File: src/rtl/step_goal_countdown_pkg.sv
// Purpose: shared types and constants for the step goal countdown block.
// Latency: n/a (declarations only).
// Backpressure: n/a.
// Contents: FSM state enum, BCD digit limits, display digit width, blank code,
//           overshoot saturation value and the goal digit clamp helper.
package step_goal_countdown_pkg;

   typedef enum logic [1:0] {
      IDLE  = 2'd0,
      ARMED = 2'd1,
      DONE  = 2'd2
   } state_t;

   // Largest legal BCD digit; goal digits above it are clamped at load.
   localparam logic [3:0] MAX_DIGIT = 4'd9;

   // Width of one display digit as consumed by the seven-segment decoder.
   localparam int DIGIT_W = 5;

   // Blank code understood by the display path; never driven by this block.
   localparam logic [DIGIT_W-1:0] BLANK_DIGIT = 5'h1F;

   // Overshoot saturation value, four BCD digits (9999).
   localparam logic [15:0] SAT_VALUE = 16'h9999;

   function automatic logic [3:0] clamp_digit(input logic [3:0] d);
      return (d > MAX_DIGIT) ? MAX_DIGIT : d;
   endfunction

endpackage

File: src/rtl/step_goal_countdown_bcd_digit.sv
// Purpose: single BCD digit register, counts up or down with carry/borrow chaining.
// Latency: one step_clk edge from enable/load to new value; cout is combinational.
// Backpressure: none; the digit moves whenever en and cin are both high.
// Ports: step_clk/reset; ld + ld_val load the digit (priority over counting);
//        en gates counting; up selects increment (1) or decrement (0);
//        cin is the carry/borrow from the lower digit; q is the digit value;
//        cout signals this digit wraps on the next counted edge.
module step_goal_countdown_bcd_digit
   import step_goal_countdown_pkg::*;
(
   input  logic       step_clk,
   input  logic       reset,
   input  logic       ld,
   input  logic [3:0] ld_val,
   input  logic       en,
   input  logic       up,
   input  logic       cin,
   output logic [3:0] q,
   output logic       cout
);

   // Carry out only depends on the current value and the incoming carry, so
   // the top-level enable may use the last digit's cout without a loop.
   assign cout = cin & (up ? (q == MAX_DIGIT) : (q == 4'd0));

   always_ff @(posedge step_clk or posedge reset) begin
      if (reset) begin
         q <= 4'd0;
      end else if (ld) begin
         q <= ld_val;
      end else if (en && cin) begin
         if (up) begin
            q <= (q == MAX_DIGIT) ? 4'd0 : q + 4'd1;
         end else begin
            q <= (q == 4'd0) ? MAX_DIGIT : q - 4'd1;
         end
      end
   end

endmodule

File: src/rtl/step_goal_countdown.sv
// Purpose: BCD step goal countdown; counts remaining steps down, then overshoot up to 9999.
// Latency: one step_clk edge from step/load to updated outputs; reset acts immediately.
// Backpressure: none; every step_clk rising edge is a step unless it carries a load.
// Ports: step_clk/reset; load + goal3..goal0 load a new goal; bcd3..bcd0 are the
//        5-bit display digits; armed, goal_met, so are the status flags.
module step_goal_countdown
   import step_goal_countdown_pkg::*;
(
   input  logic               step_clk,
   input  logic               reset,
   input  logic               load,
   input  logic [3:0]         goal3,
   input  logic [3:0]         goal2,
   input  logic [3:0]         goal1,
   input  logic [3:0]         goal0,
   output logic [DIGIT_W-1:0] bcd3,
   output logic [DIGIT_W-1:0] bcd2,
   output logic [DIGIT_W-1:0] bcd1,
   output logic [DIGIT_W-1:0] bcd0,
   output logic               armed,
   output logic               goal_met,
   output logic               so
);

   state_t      state;
   logic [15:0] goal_cl;
   logic [15:0] rem;
   logic [15:0] ov;
   logic [4:0]  rem_b;
   logic [4:0]  ov_c;
   logic        rem_en;
   logic        ov_en;
   logic [15:0] disp;

   assign goal_cl = {clamp_digit(goal3), clamp_digit(goal2),
                     clamp_digit(goal1), clamp_digit(goal0)};

   // Units digit always sees a step; higher digits see the ripple.
   assign rem_b[0] = 1'b1;
   assign ov_c[0]  = 1'b1;

   // rem_b[4] would mean an underflow below 0000, ov_c[4] a wrap past 9999;
   // both freeze their bank.
   assign rem_en = (state == ARMED) & ~load & ~rem_b[4];
   assign ov_en  = (state == DONE)  & ~load & ~ov_c[4];

   for (genvar i = 0; i < 4; i++) begin : g_digit
      step_goal_countdown_bcd_digit u_rem (
         .step_clk (step_clk),
         .reset    (reset),
         .ld       (load),
         .ld_val   (goal_cl[4*i +: 4]),
         .en       (rem_en),
         .up       (1'b0),
         .cin      (rem_b[i]),
         .q        (rem[4*i +: 4]),
         .cout     (rem_b[i+1])
      );

      step_goal_countdown_bcd_digit u_ov (
         .step_clk (step_clk),
         .reset    (reset),
         .ld       (load),
         .ld_val   (4'd0),
         .en       (ov_en),
         .up       (1'b1),
         .cin      (ov_c[i]),
         .q        (ov[4*i +: 4]),
         .cout     (ov_c[i+1])
      );
   end

   always_ff @(posedge step_clk or posedge reset) begin
      if (reset) begin
         state    <= IDLE;
         armed    <= 1'b0;
         goal_met <= 1'b0;
         so       <= 1'b0;
      end else if (load) begin
         so <= 1'b0;
         if (goal_cl == 16'h0000) begin
            state    <= DONE;
            armed    <= 1'b0;
            goal_met <= 1'b1;
         end else begin
            state    <= ARMED;
            armed    <= 1'b1;
            goal_met <= 1'b0;
         end
      end else begin
         case (state)
            ARMED: begin
               // This edge takes remaining from 0001 to 0000.
               if (rem == 16'h0001) begin
                  state    <= DONE;
                  armed    <= 1'b0;
                  goal_met <= 1'b1;
               end
            end
            DONE: begin
               // Flag on the edge that lands the count on the saturation value.
               if (ov_en && ov[15:4] == SAT_VALUE[15:4] &&
                   ov[3:0] == SAT_VALUE[3:0] - 4'd1) begin
                  so <= 1'b1;
               end
            end
            default: ;
         endcase
      end
   end

   always_comb begin
      disp = 16'h0000;
      case (state)
         ARMED:   disp = rem;
         DONE:    disp = ov;
         default: disp = 16'h0000;
      endcase
   end

   assign bcd3 = {1'b0, disp[15:12]};
   assign bcd2 = {1'b0, disp[11:8]};
   assign bcd1 = {1'b0, disp[7:4]};
   assign bcd0 = {1'b0, disp[3:0]};

endmodule

File: config.mk
export PLATFORM = asap7
export DESIGN_NAME = step_goal_countdown
export DESIGN_NICKNAME = d
export VERILOG_FILES = /design/src/rtl/step_goal_countdown_pkg.sv /design/src/rtl/step_goal_countdown_bcd_digit.sv /design/src/rtl/step_goal_countdown.sv
export SDC_FILE = /design/constraint.sdc
export NUM_CORES = 1
export LEC_CHECK = 0
export ABC_AREA = 1
export BUFFER_PORTS_ARGS = -buffer_cell BUFx2_ASAP7_75t_R
export CAP_MARGIN = 20
export CORE_MARGIN = 1
export CORE_UTILIZATION = 53
export CORNER = BC
export DETAILED_ROUTE_END_ITERATION = 10
export PLACE_DENSITY = 0.75
export SLEW_MARGIN = 20
export SYNTH_ARGS = -nofsm -noshare
export SYNTH_HDL_FRONTEND = slang
export SYNTH_SLANG_ARGS = --single-unit
export TNS_END_PERCENT = 5
File: constraint.sdc
# times in ps, capacitances in fF
create_clock -name step_clk -period 205 [get_ports step_clk]
set_input_delay 20.5 -clock step_clk [delete_from_list [all_inputs] [get_ports step_clk]]
set_output_delay 20.5 -clock step_clk [all_outputs]
set_load 0.5 [all_outputs]
# Yosys cells after proc, flatten, opt, wreduce, memory -nomap -nowiden
# Index checks and enable logic that the tools add are counted.
[totals]
output_inout_bits = 23
reg_bits = 37
wordCells = 117
[op_classes]
order_cmp = 4
n_bitwise = 13
addsub = 8
mux = 44
n_reduce_logical = 27
eq_ne = 9
[ops]
columns = ["cell", "count"]
rows = [
  ["4-bit two-way mux", 28],
  ["16-bit one-hot mux with 2 select lines", 1],
  ["2-bit nonzero test", 12],
  ["4-bit equality test (second input constant)", 5],
  ["4-bit by 1-bit adder with 4-bit output (second input constant)", 4],
  ["16-bit by 1-bit equality test with 1-bit output (second input constant)", 1],
  ["4-bit > comparator (second input constant)", 4],
  ["16-bit logical NOT", 1],
  ["4-bit logical NOT", 4],
  ["4-bit by 1-bit subtractor with 4-bit output (second input constant)", 4],
  ["12-bit equality test (second input constant)", 1],
  ["1-bit two-way mux", 11],
  ["1-bit bitwise AND", 10],
  ["1-bit logical AND", 8],
  ["2-bit two-way mux", 4],
  ["2-bit AND reduction", 2],
  ["1-bit inverter", 3],
  ["2-bit by 1-bit equality test with 1-bit output (second input constant)", 1],
  ["2-bit equality test (second input constant)", 1],
]

# Longest topological paths before layout
# Gate-level depths: netlist of the first run.
[logic_depth]
ltp_word = 11
mapped_depth = 9

# Hierarchy
# From an unflattened synthesis of the first run, not the netlist that was laid out.
[unflattened]
hier_cells = 561
hier_area_um2 = 66.470
[modules_own_cells]
columns = ["mod", "area_per_inst_um2", "instances", "seq_area_each_um2", "cells_each"]
rows = [
  ["step_goal_countdown_bcd_digit", 6.984, 8, 1.516, 57],
  ["step_goal_countdown", 10.600, 1, 1.137, 105],
]

# Worst setup path after synthesis of the first run
# OpenSTA, ideal clock, no wires.
[synth_timing]
path_type = "flip-flop to flip-flop"
from = "register g_digit[2].u_ov.q[0]"
to = "register g_digit[2].u_ov.q[0]"
path_buffers = 0
setup_slack_ps = 16.8
required_time_ps = 189.9
setup_ps = 15.1
arrival_time_ps = 173.1
stages_incl_launch_ff = 9
period_less_slack_ps = 188.2
path_cell_list = "DFFASRHQNx1 > INVx4 > NAND2x1 > NOR2x1 > NAND3x1 > OAI21x1 > AOI21x1 > NAND2x1 > NAND2x1"
[synth_between]
elab_chain_cells = 7
word_cells_on_any_way = 11
[synth_rtl]
columns = ["item", "line", "rtl"]
rows = [
  ["start, declared", "step_goal_countdown_bcd_digit.sv:18", "output logic [3:0] q,"],
  ["start signal, assigned", "step_goal_countdown_bcd_digit.sv:30", "q <= ld_val;"],
  ["start signal, assigned", "step_goal_countdown_bcd_digit.sv:33", "q <= (q == MAX_DIGIT) ? 4'd0 : q + 4'd1;"],
  ["start signal, assigned", "step_goal_countdown_bcd_digit.sv:35", "q <= (q == 4'd0) ? MAX_DIGIT : q - 4'd1;"],
  ["parallel branches: the longest is 7 deep, another holds 4-bit by 1-bit adder with 4-bit output", "-", ""],
]
# Parallel ways; which one is timed is not known. The select of a mux whose other input is x is not followed.
# A chain may end at the register's enable or synchronous reset.

# Worst setup path in the final report of the first run
[layout_timing]
from = "register g_digit[3].u_rem.q[1]"
to = "register g_digit[3].u_rem.q[0]"
[layout_between]
elab_chain_cells = 6
word_cells_on_any_way = 9
[layout_rtl]
columns = ["item", "line", "rtl"]
rows = [
  ["start, declared", "step_goal_countdown_bcd_digit.sv:18", ""],
  ["start signal, assigned", "step_goal_countdown_bcd_digit.sv:30", ""],
  ["start signal, assigned", "step_goal_countdown_bcd_digit.sv:33", ""],
  ["start signal, assigned", "step_goal_countdown_bcd_digit.sv:35", ""],
  ["4-bit logical NOT (*)", "step_goal_countdown_bcd_digit.sv:24, step_goal_countdown_bcd_digit.sv:35", ""],
  ["1-bit bitwise AND", "step_goal_countdown_bcd_digit.sv:24", "assign cout = cin & (up ? (q == MAX_DIGIT) : (q == 4'd0));"],
  ["1-bit inverter", "step_goal_countdown.sv:44", "assign rem_en = (state == ARMED) & ~load & ~rem_b[4];"],
  ["1-bit bitwise AND", "step_goal_countdown.sv:44", ""],
  ["1-bit logical AND", "step_goal_countdown_bcd_digit.sv:31", "end else if (en && cin) begin"],
  ["2-bit nonzero test (no source line)", "-", ""],
]
# Mark *: on every way between the ends. The rest lies on a longest branch, timed or not. The select of a mux whose other input is x is not followed.

==> flow_metrics.tcl, run 1 <==
set metrics [dict create \
    status "complete, but fails checks" \
    violations "negative hold slack" \
    grt_max_degree 22 \
    powerDensity_mw_per_mm2 15850 \
    drc 0 \
    p_sw_share_pct 43.87 \
    arrival_ps 227 \
    wl_um 798 \
    yosysWarningCount 1 \
    postPlaceCellArea_um2 49.60 \
    fin_ws_ps 3.917 \
    fin_cells 505 \
    dpl.hpwl_um 666.8 \
    grt_pass1_wl_um 1333 \
    grtUsagem4_pct 2.280 \
    htree_levels 2 \
    yosysSeqAreaShare_pct 30.86 \
    grt_pass1_vias 2967 \
    clockRootBuffer "BUFx2" \
    synth-seq-cells 35 \
    die_y_um 11.01 \
    area_growth_pct 17.19 \
    clock-sinks 35 \
    hold_class "in2async" \
    cts_tree "done" \
    synth-async-reset-ratio_pct 100.0 \
    ir_drop_v 0.003731 \
    die_area_um2 121.1 \
    cts.path.max_buffers 2 \
    cap_violations 0 \
    ioPinCount 42 \
    die_x_um 11.01 \
    wl_per_cell_um 1.580 \
    tightest_slew_ps 97.53 \
    cp-end-kind "flop" \
    p_switching_mw 0.3503 \
    cts-buffers-inserted 5 \
    start_util_pct 53.83 \
    synth_cells 352 \
    relSlewSlack_pct 69.52 \
    synth_comb_area_leader "simple AND/OR/NAND/NOR gates" \
    m2_usage_pct 17.72 \
    fin_crit_sh_pct 98.09 \
    wl_m3_um 425 \
    finalInstanceArea_um2 50.39 \
    dr_wl_m4_um 49 \
    nNetsFinal 459 \
    setup_viol 0 \
    clock_skew_ps 3.211 \
    synth_compound_area_share_pct 26.01 \
    synth_top_flop_cell "DFFASRHQNx1" \
    fp.coreArea_um2 79.87 \
    diodes 0 \
    intPower_mw 0.4482 \
    crit_type "reg2reg" \
    m2_length_um 303 \
    crit_fanout 9 \
    maxSlewViolCount 0 \
    placed_cells 495 \
    vias 3177 \
    drtAntennaViolNets 0 \
    synth_fa_ha_area_share_pct 0 \
    drive_gt1_share_pct 25.74 \
    placementRows 33 \
    rsz0062_at_grt "true" \
    cp.required_ps 231 \
    drt-initial-drc-count 35 \
    gp_congestion 0.5642 \
    synth-xor-area-share_pct 1.492 \
    path_clk_slew_ps 23 \
    final_hold_viol_count 1 \
    hold_slack_ps -0.1478 \
    io_buffers 37 \
    avgSynthCellArea_um2 0.1221 \
    p_leak_nw 25.43 \
    m3_usage_pct 18.49 \
    synthesis.area_um2 43.00 \
    cp-start-kind "flop" \
    pre_cts_slack_ps 0.2923 \
    drtPass1Iterations 4 \
    overflow 0 \
    top_usage_layer "M3" \
    layout_min_cycle_time_ps 201.1 \
    synth_cell_types 31 \
    final.setup.tns_ps 0 \
    track_usage_pct 8.374 \
    synth_simple_gate_area_share_pct 32.59 \
    clk_latency_ps 37 \
    comb_power_share_pct 49.2 \
    fmax_mhz 4973 \
    seqPwrFrac_pct 35.9 \
    vias_per_cell 6.291 \
    power_frac_clock_pct 14.9 \
]
==> stage by stage <==
| step | power [mW] | util (%) |
|---|---|---|
| floorplan | 0.6103 | - |
| global placement | 0.6794 | 62.10 |
| detailed placement | 0.6831 | 62.10 |
| CTS | 0.8003 | 62.96 |
| global route | 0.8295 | 63.09 |
| finish | 0.7986 | 63.09 |
==> Yosys cell counts, types with 4 or more instances <==
| cell type | number | area [µm²] |
|---|---|---|
| AND2x2 | 9 | 0.7873 |
| AND3x1 | 6 | 0.5249 |
| AND4x1 | 6 | 0.6124 |
| AO21x1 | 16 | 1.400 |
| AO22x1 | 18 | 2.362 |
| AOI21x1 | 15 | 1.750 |
| BUFx2 | 11 | 0.8019 |
| DFFASRHQNx1 | 35 | 13.27 |
| INVx1 | 43 | 1.881 |
| INVx2 | 7 | 0.4082 |
| NAND2x1 | 60 | 5.249 |
| NAND2x2 | 8 | 1.166 |
| NAND3x1 | 5 | 0.8019 |
| NOR2x1 | 41 | 3.587 |
| NOR2x2 | 4 | 0.5832 |
| OA21x2 | 7 | 0.7144 |
| OAI21x1 | 35 | 4.082 |
| OR4x1 | 4 | 0.4082 |
==> path summary, 6_finish.rpt <==
kind | startpoint | endpoint | slack (ps) | cells past startpoint
hold reg to reg | g_digit[0].u_ov.q[3] | g_digit[0].u_ov.q[3] | 39 | 1
max in group asynchronous | reset | g_digit[2].u_rem.q[0] | 146 | 3
setup reg to reg | g_digit[3].u_rem.q[1] | g_digit[3].u_rem.q[0] | 4 | 7
setup / recovery | g_digit[3].u_rem.q[1] | g_digit[3].u_rem.q[0] | 4 | 7
hold / removal | reset | g_digit[2].u_ov.q[2] | -0.1 | 2
min in group step_clk | goal1[1] | g_digit[1].u_rem.q[1] | 7 | 4
==> critical path: stages, from the launching register on <==
cell,delay [ps]
DFFASRHQNx1,56
NAND2x2,18
NOR2x1,19
NAND2x2,15
NAND3x1,13
AOI21x1,35
NOR2x1,17
AOI21x1,12
==> state kept, by name, indices dropped and copies added, names as in the netlist <==
signal           cells
g_digit.u_ov.q      16
g_digit.u_rem.q     16
goal_met             1
so                   1
state                1
==> routing by layer <==
metal / share of wire, % / vias up
M7: 0 / -
M6: 0 / 0
M5: 2.4 / 0
M4: 6.1 / 31
M3: 53 / 132
M2: 38 / 1740
M1: - / 1274
==> power groups by stage <==
stage,clock network (mW),registers [mW],logic [mW]
2_1_floorplan,0,0.295,0.315
3_3_place_gp,0,0.292,0.388
3_5_place_dp,0,0.294,0.389
4_1_cts,0.120,0.287,0.393
5_1_grt,0.127,0.290,0.413
6_report,0.119,0.286,0.393
==> repair_timing <==
item / 4_1_cts / 5_1_grt
hold buffers: 2 / 1
setup buffers: 1 / 0
gates resized for setup: 1 / 1
endpoints found under the setup margin: 18 / 15
hold endpoints to repair: 2 / 1
==> placed cells by master, fill, tap and decap left out <==
cell type    Yosys  routed
NAND2x1         60      60
BUFx2           11      46
INVx1           43      43
NOR2x1          41      41
OAI21x1         35      35
DFFASRHQNx1     35      35
TIEHIx1          1      35
AO22x1          18      18
AOI21x1         15      15
AO21x1          16      15
BUFx3            0      15
AND2x2           9       9
NAND2x2          8       8
INVx2            7       7
OA21x2           7       7
AND4x1           6       6
AND3x1           6       6
NAND3x1          5       5
NOR2x2           4       4
OR4x1            4       4
TIELOx1          1       4
OAI22x1          3       3
XOR2x2           3       3
OR2x2            2       2
OA22x2           2       2
INVx4            2       2
INVx3            2       2
AO21x2           0       1
INVx5            1       1
AND4x2           1       1
AOI22x1          1       1
XNOR2x2          1       1
BUFx4f           0       1
BUFx6f           2       1
==> cells by family after synthesis <==
| family | after synthesis |
|---|---|
| xor+xnor | 4 |
| compound gates | 97 |
| simple gates | 146 |
| flops | 35 |
| buf+inv | 68 |
| other cells | 2 |
==> layout make-up <==
cell class	instances	area, µm²
well taps	66	1.925
inverters	55	2.712
repair buffers	57	4.491
tie cells	39	1.706
multi-input cells	247	25.85
clock buffers	6	0.4374
fillers	449	29.48
flip-flops and latches	35	13.27
No activity file was read; power rests on OpenSTA's default activity.
==> run 2: changes to the inputs <==
--- a/config.mk
+++ b/config.mk
@@ -12,9 +12,11 @@
 export CORE_UTILIZATION = 53
 export CORNER = BC
 export DETAILED_ROUTE_END_ITERATION = 10
-export PLACE_DENSITY = 0.75
+export PLACE_DENSITY = 0.74
 export SLEW_MARGIN = 20
 export SYNTH_ARGS = -nofsm -noshare
 export SYNTH_HDL_FRONTEND = slang
+export SYNTH_HIERARCHICAL = 1
+export SYNTH_MINIMUM_KEEP_SIZE = 0
 export SYNTH_SLANG_ARGS = --single-unit
 export TNS_END_PERCENT = 5
==> run 2 against run 1 <==
Effect of this change: the run ends with negative setup slack unresolved; total power increased by 27%; largest power group unchanged; utilization down 1.0 points; clock skew is 1.1 ps lower; via count grew 57%; register-to-register slack got worse by 110 ps; worst hold slack improved by 3.1 ps; clock-buffer cell count unchanged; first-iteration DRC count increased to 2.9 times the previous value; worst setup slack lost 110 ps; sequential cell count unchanged.
==> flow_metrics.tcl, run 2 <==
set metrics [dict create \
    relSlewSlack_pct 78.42 \
    grt_max_degree 36 \
    vias 5000 \
    cts-buffers-inserted 5 \
    ir_drop_v 0.005909 \
    synth_top_area_share_pct 19.96 \
    p_leak_nw 41.74 \
    cp.required_ps 234 \
    synth_area_leader_cell "DFFASRHQNx1" \
    final_cell_mix "BUFx3 (66), NOR2x1 (55), OAI21x1 (54), AOI21x1 (49), TIEHIx1 (45)" \
    final_util_pct 62.08 \
    ioPinCount 42 \
    path_cells "INVx6 -> NOR2x2 -> AOI21x1 -> INVx2 -> OA211x2 -> OA211x2 -> OA211x2 -> OA211x2 -> INVx2 -> AND3x4 -> AND3x4 -> AO21x1 -> OAI21x1 -> NAND2x2" \
    arrival_ps 338 \
    drtAntennaViolNets 0 \
    violations "negative setup slack" \
    clockRootBuffer "BUFx4" \
    synth.area.top_cells "DFFASRHQNx1 (20%), OAI21x1 (9.5%), AOI21x1 (8.6%)" \
    fin_crit_sh_pct 150.7 \
    cts.path.max_buffers 2 \
    tightest_slew_ps 69.05 \
    final_hold_viol_count 0 \
    path_buf_inv 3 \
    fin_ws_ps -103.8 \
    crit_fanout 8 \
    synth_commonest_cells "NOR2x1 (57), OAI21x1 (54), AOI21x1 (49), AO21x1 (41), NAND2x1 (41)" \
    gp_congestion 0.5657 \
    worst_path_dominant_cell_family "compound AO/OA/AOI/OAI gates" \
    yosysWarningCount 40 \
    grt_pass1_vias 4732 \
    synth-async-reset-ratio_pct 100.0 \
    crit_type "reg2reg" \
    overflow 0 \
    setup_viol 49 \
    grt_pass1_wl_um 2204 \
    wl_um 1305 \
    synth_simple_gate_area_share_pct 30.03 \
    fp.coreArea_um2 123.1 \
    start_util_pct 53.98 \
    vias_per_cell 6.435 \
    crit_path_top_delay_cell "DFFASRHQNx1" \
    hold_class "in2reg" \
    clock_skew_ps 2.084 \
    track_usage_pct 9.511 \
    drt-initial-drc-count 101 \
    drtPass1Iterations 3 \
    nNetsFinal 715 \
    dpl.hpwl_um 1093 \
    die_y_um 13.20 \
    placementRows 41 \
    cp-start-kind "flop" \
    synth_fa_ha_area_share_pct 0 \
    rsz0062_at_grt "true" \
    path_clk_slew_ps 16 \
    final_common_cell "BUFx3" \
    powerDensity_mw_per_mm2 13270 \
    htree_levels 2 \
    area_growth_pct 15.00 \
    cts_tree "done" \
    synth_compound_area_share_pct 31.63 \
    clock-sinks 35 \
    yosysSeqAreaShare_pct 19.96 \
    maxSlewViolCount 0 \
    synth-seq-cells 35 \
    cap_violations 0 \
    io_buffers 37 \
    status "complete, but fails checks" \
    die_area_um2 174.2 \
    die_x_um 13.20 \
    layout_min_cycle_time_ps 308.8 \
    yosysMostFrequentCell "NOR2x1" \
    synth_cells 561 \
    drive_gt1_share_pct 37.41 \
    finalPower_mw 1.014 \
    diodes 0 \
    fmax_mhz 3238 \
    clk_latency_ps 42 \
    top_regs "g_digit.u_ov/q (16), g_digit.u_rem/q (16)" \
    crit_top_cell "OA211x2" \
    synth_cell_types 30 \
    wl_per_cell_um 1.680 \
    cpPeakStageDelay_ps 56 \
    cp-end-kind "flop" \
    synth-xor-area-share_pct 1.930 \
    avgSynthCellArea_um2 0.1185 \
    synthesis.area_um2 66.47 \
    drc 0 \
    synth_top_flop_cell "DFFASRHQNx1" \
    synth_comb_area_leader "compound AO/OA/AOI/OAI gates" \
]
-- run 2: area by class of cell --
cell class | count | area [µm²]
tap | 82 | 2.391
tie | 69 | 3.018
timing repair buffer | 107 | 8.981
clock buffer | 6 | 0.5832
multi-input combinational | 388 | 42.56
sequential | 35 | 13.27
fill | 693 | 46.70
inverter | 90 | 5.642
-- run 2: what timing repair did --
item / 4_1_cts / 5_1_grt
gates resized for setup: 3 / 1
endpoints found under the hold margin: 35 / 0
hold buffers: 1 / 0
setup endpoints to repair: 49 / 49
pin swaps: 2 / 3
setup buffers: 0 / 0
-- run 2: routing by layer --
metal	track usage, %	routed length (µm)	up-vias
M7	0	0	-
M3	20.78	685	248
M1	-	-	2020
M2	21.31	481	2695
M5	2.202	33	0
M4	1.672	104	37
M6	0	0	0
-- run 2: worst paths after layout --
kind                                 startpoint                     to  cells after the start  slack, ps
max                        g_digit[0].u_ov/q[1]   g_digit[0].u_ov/q[3]                     14       -104
min                                    goal0[3]  g_digit[0].u_rem/q[3]                      4          3
max reg2reg                g_digit[0].u_ov/q[1]   g_digit[0].u_ov/q[3]                     14       -104
min reg2reg                                  so                     so                      1         40
max in group asynchronous                 reset   g_digit[2].u_ov/q[2]                      3        179
min in group asynchronous                 reset  g_digit[0].u_rem/q[0]                      3          8
-- run 2: kinds of logic (layout without fill, tap and decap cells) --
group,count (synthesis),after routing
other,10,69
buffers and inverters,128,203
XOR/XNOR,8,8
flip-flops,35,35
AND/OR/NAND/NOR,195,195
AO/OA/AOI/OAI,185,185
-- run 2: stage by stage --
| step | TNS, ps | instance area (µm²) | setup WS (ps) | cells | hold WS [ps] |
|---|---|---|---|---|---|
| 2_1_floorplan | -3772 | 69.26 | -120.2 | 620 | 11.22 |
| 3_3_place_gp | -2958 | 75.68 | -96.02 | 770 | 39.78 |
| 3_5_place_dp | -3088 | 75.68 | -100.6 | 770 | 40.05 |
| 4_1_cts | -3190 | 76.43 | -102.2 | 777 | 2.428 |
| 5_1_grt | -3583 | 76.44 | -111.4 | 777 | 1.961 |
| 6_report | -3214 | 76.44 | -103.8 | 777 | 2.957 |
-- run 2: report_power, final --
part | internal [mW] | total (mW) | switching (mW) | leakage [nW]
registers | 0.234 | 0.264 | 0.0303 | 3.98
logic | 0.250 | 0.596 | 0.346 | 37.3
clock network | 0.0649 | 0.153 | 0.0885 | 0.424
total | 0.549 | 1.01 | 0.465 | 41.7
-- run 2: worst min-delay path: stages --
cell and delay, ps:
BUFx2 12, AO21x1 15, OAI21x1 6, NAND2x2 5
==> run 3: changes to the inputs <==
--- a/config.mk
+++ b/config.mk
@@ -9,10 +9,10 @@
 export BUFFER_PORTS_ARGS = -buffer_cell BUFx2_ASAP7_75t_R
 export CAP_MARGIN = 20
 export CORE_MARGIN = 1
-export CORE_UTILIZATION = 53
+export CORE_UTILIZATION = 55
 export CORNER = BC
 export DETAILED_ROUTE_END_ITERATION = 10
-export PLACE_DENSITY = 0.74
+export PLACE_DENSITY = 0.76
 export SLEW_MARGIN = 20
 export SYNTH_ARGS = -nofsm -noshare
 export SYNTH_HDL_FRONTEND = slang
==> run 3 against run 2 <==
Effect of this change: the flow still finishes with violations (negative setup slack); clock power up 37%; clock-buffer cell count increased by 1; worst setup slack better by 2.4 ps; clock skew up 0.61 ps; routed wire length grew 0.46%; final area rose by 0.38%; die area decreased by 3.1%; first-iteration DRC count down 13%; combinational power is essentially flat; largest cell class unchanged; largest power group unchanged; highest routed layer unchanged.
==> flow_metrics.tcl, run 3 (synthesized netlist as in run 2, its figures left out) <==
set metrics [dict create \
    status "complete, but fails checks" \
    violations "negative setup slack" \
    drtAntennaViolNets 0 \
    vias_per_cell 6.528 \
    fp.coreArea_um2 118.4 \
    maxSlewViolCount 0 \
    start_util_pct 56.14 \
    top_regs "g_digit.u_ov/q (16), g_digit.u_rem/q (16)" \
    die_y_um 12.99 \
    crit_fanout 8 \
    grt_pass1_wl_um 2195 \
    regArea_um2 13.27 \
    fillers 650 \
    grt_pass1_vias 4829 \
    setup_viol 49 \
    drive_gt1_share_pct 37.39 \
    arrival_ps 336 \
    die_x_um 12.99 \
    drc 0 \
    p_leak_nw 41.98 \
    relSlewSlack_pct 72.94 \
    dpl.hpwl_um 1108 \
    fin_cells 778 \
    clock-sinks 35 \
    final_hold_viol_count 0 \
    wl_m3_um 714 \
    fin_ws_ps -101.4 \
    dr_wl_m4_um 122 \
    path_cells "INVx6 -> NOR2x2 -> AOI21x1 -> INVx2 -> OA211x2 -> OA211x2 -> OA211x2 -> OA211x2 -> INVx2 -> AND3x4 -> AND3x4 -> AO21x1 -> OAI21x1 -> NAND2x2" \
    crit_type "reg2reg" \
    clock_skew_ps 2.697 \
    wl_per_cell_um 1.685 \
    final_cell_mix "BUFx3 (69), NOR2x1 (55), OAI21x1 (54), AOI21x1 (49), TIEHIx1 (45)" \
    cp-end-kind "flop" \
    htree_levels 2 \
    placementRows 40 \
    io_buffers 37 \
    powerDensity_mw_per_mm2 13970 \
    overflow 0 \
    drt-initial-drc-count 88 \
    cp.required_ps 234 \
    die_area_um2 168.8 \
    vias 5079 \
    clockRootBuffer "BUFx4" \
    drtPass1Iterations 4 \
    ir_drop_v 0.007561 \
    rsz0062_at_grt "true" \
    nNetsFinal 716 \
    area_growth_pct 15.44 \
    gp_congestion 0.5544 \
    diodes 0 \
    ioPinCount 42 \
    placed_cells 768 \
    wl_um 1311 \
    final_common_cell "BUFx3" \
    layout_min_cycle_time_ps 306.4 \
    cap_violations 0 \
    cp-start-kind "flop" \
    tightest_slew_ps 86.60 \
    grt_max_degree 37 \
    hold_class "in2reg" \
    crit_top_cell "OA211x2" \
    cpPeakStageDelay_ps 56 \
    multi_input_area_um2 42.53 \
    hold_slack_ps 2.173 \
    track_usage_pct 10.06 \
    cts-buffers-inserted 5 \
    fmax_mhz 3263 \
    highest_layer "M5" \
    crit_path_top_delay_cell "DFFASRHQNx1" \
    fin_crit_sh_pct 149.5 \
    path_clk_slew_ps 17 \
    cts_tree "done" \
    cts.path.max_buffers 2 \
    clk_latency_ps 43 \
    m2_length_um 440 \
]
[run 3: path summary, 6_finish.rpt]
path / start / endpoint / slack [ps] / depth (start not counted)
min in group asynchronous: reset / g_digit[3].u_rem/q[2] / 6 / 3
worst min-delay path: goal0[3] / g_digit[0].u_rem/q[3] / 2 / 4
max in group asynchronous: reset / g_digit[1].u_ov/q[3] / 180 / 3
worst max-delay path: g_digit[0].u_ov/q[1] / g_digit[3].u_ov/q[3] / -101 / 14
worst min register to register: so / so / 40 / 1
worst max register to register: g_digit[0].u_ov/q[1] / g_digit[3].u_ov/q[3] / -101 / 14
[run 3: worst max-delay path, delay by kind of cell (launching register included)]
| kind | cells | cell delay, ps |
|---|---|---|
| AOI/OAI and AO/OA | 7 | 146 |
| DFF | 1 | 56 |
| and+or+nand+nor | 4 | 66 |
| buffers and inverters | 3 | 23 |
[run 3: stage by stage]
step | instance area, µm² | setup slack, ps | total power, mW | utilization (%) | setup TNS [ps]
after global placement | 75.51 | -96.95 | 0.8519 | 63.78 | -2991
after floorplan | 69.26 | -120.2 | 0.7576 | - | -3772
after CTS | 76.73 | -101.1 | 1.069 | 64.82 | -3206
after detailed placement | 75.51 | -99.63 | 0.8593 | 63.78 | -3070
after global routing | 76.73 | -111.9 | 1.109 | 64.82 | -3612
final | 76.73 | -101.4 | 1.072 | 64.82 | -3248
[run 3: power breakdown]
part	internal [mW]	switching (mW)	total [mW]
Combinational	0.250	0.347	0.596
Clock	0.115	0.0947	0.210
Sequential	0.234	0.0315	0.265
[run 3: cell type report]
cell class | instances | share of cell area, %
multi-input combinational | 388 | 55.42
sequential | 35 | 17.29
timing repair buffer | 108 | 11.67
inverter | 90 | 7.353
tie | 69 | 3.933
tap | 80 | 3.040
clock buffer | 7 | 1.197
clock inverter | 1 | 0.09500
[run 3: timing repair]
item                       in CTS  in global routing
setup buffers                   1                  0
hold buffers                    1                  0
pin swaps                       3                  2
setup endpoints to repair      49                 49
hold endpoints to repair       35                  0
gates resized for setup         2                  0
[run 3: layer usage]
metal	vias to the layer above	track usage, %
M5	0	2.397
M1	2024	-
M3	249	22.49
M4	31	2.010
M6	0	0
M7	-	0
M2	2775	21.67
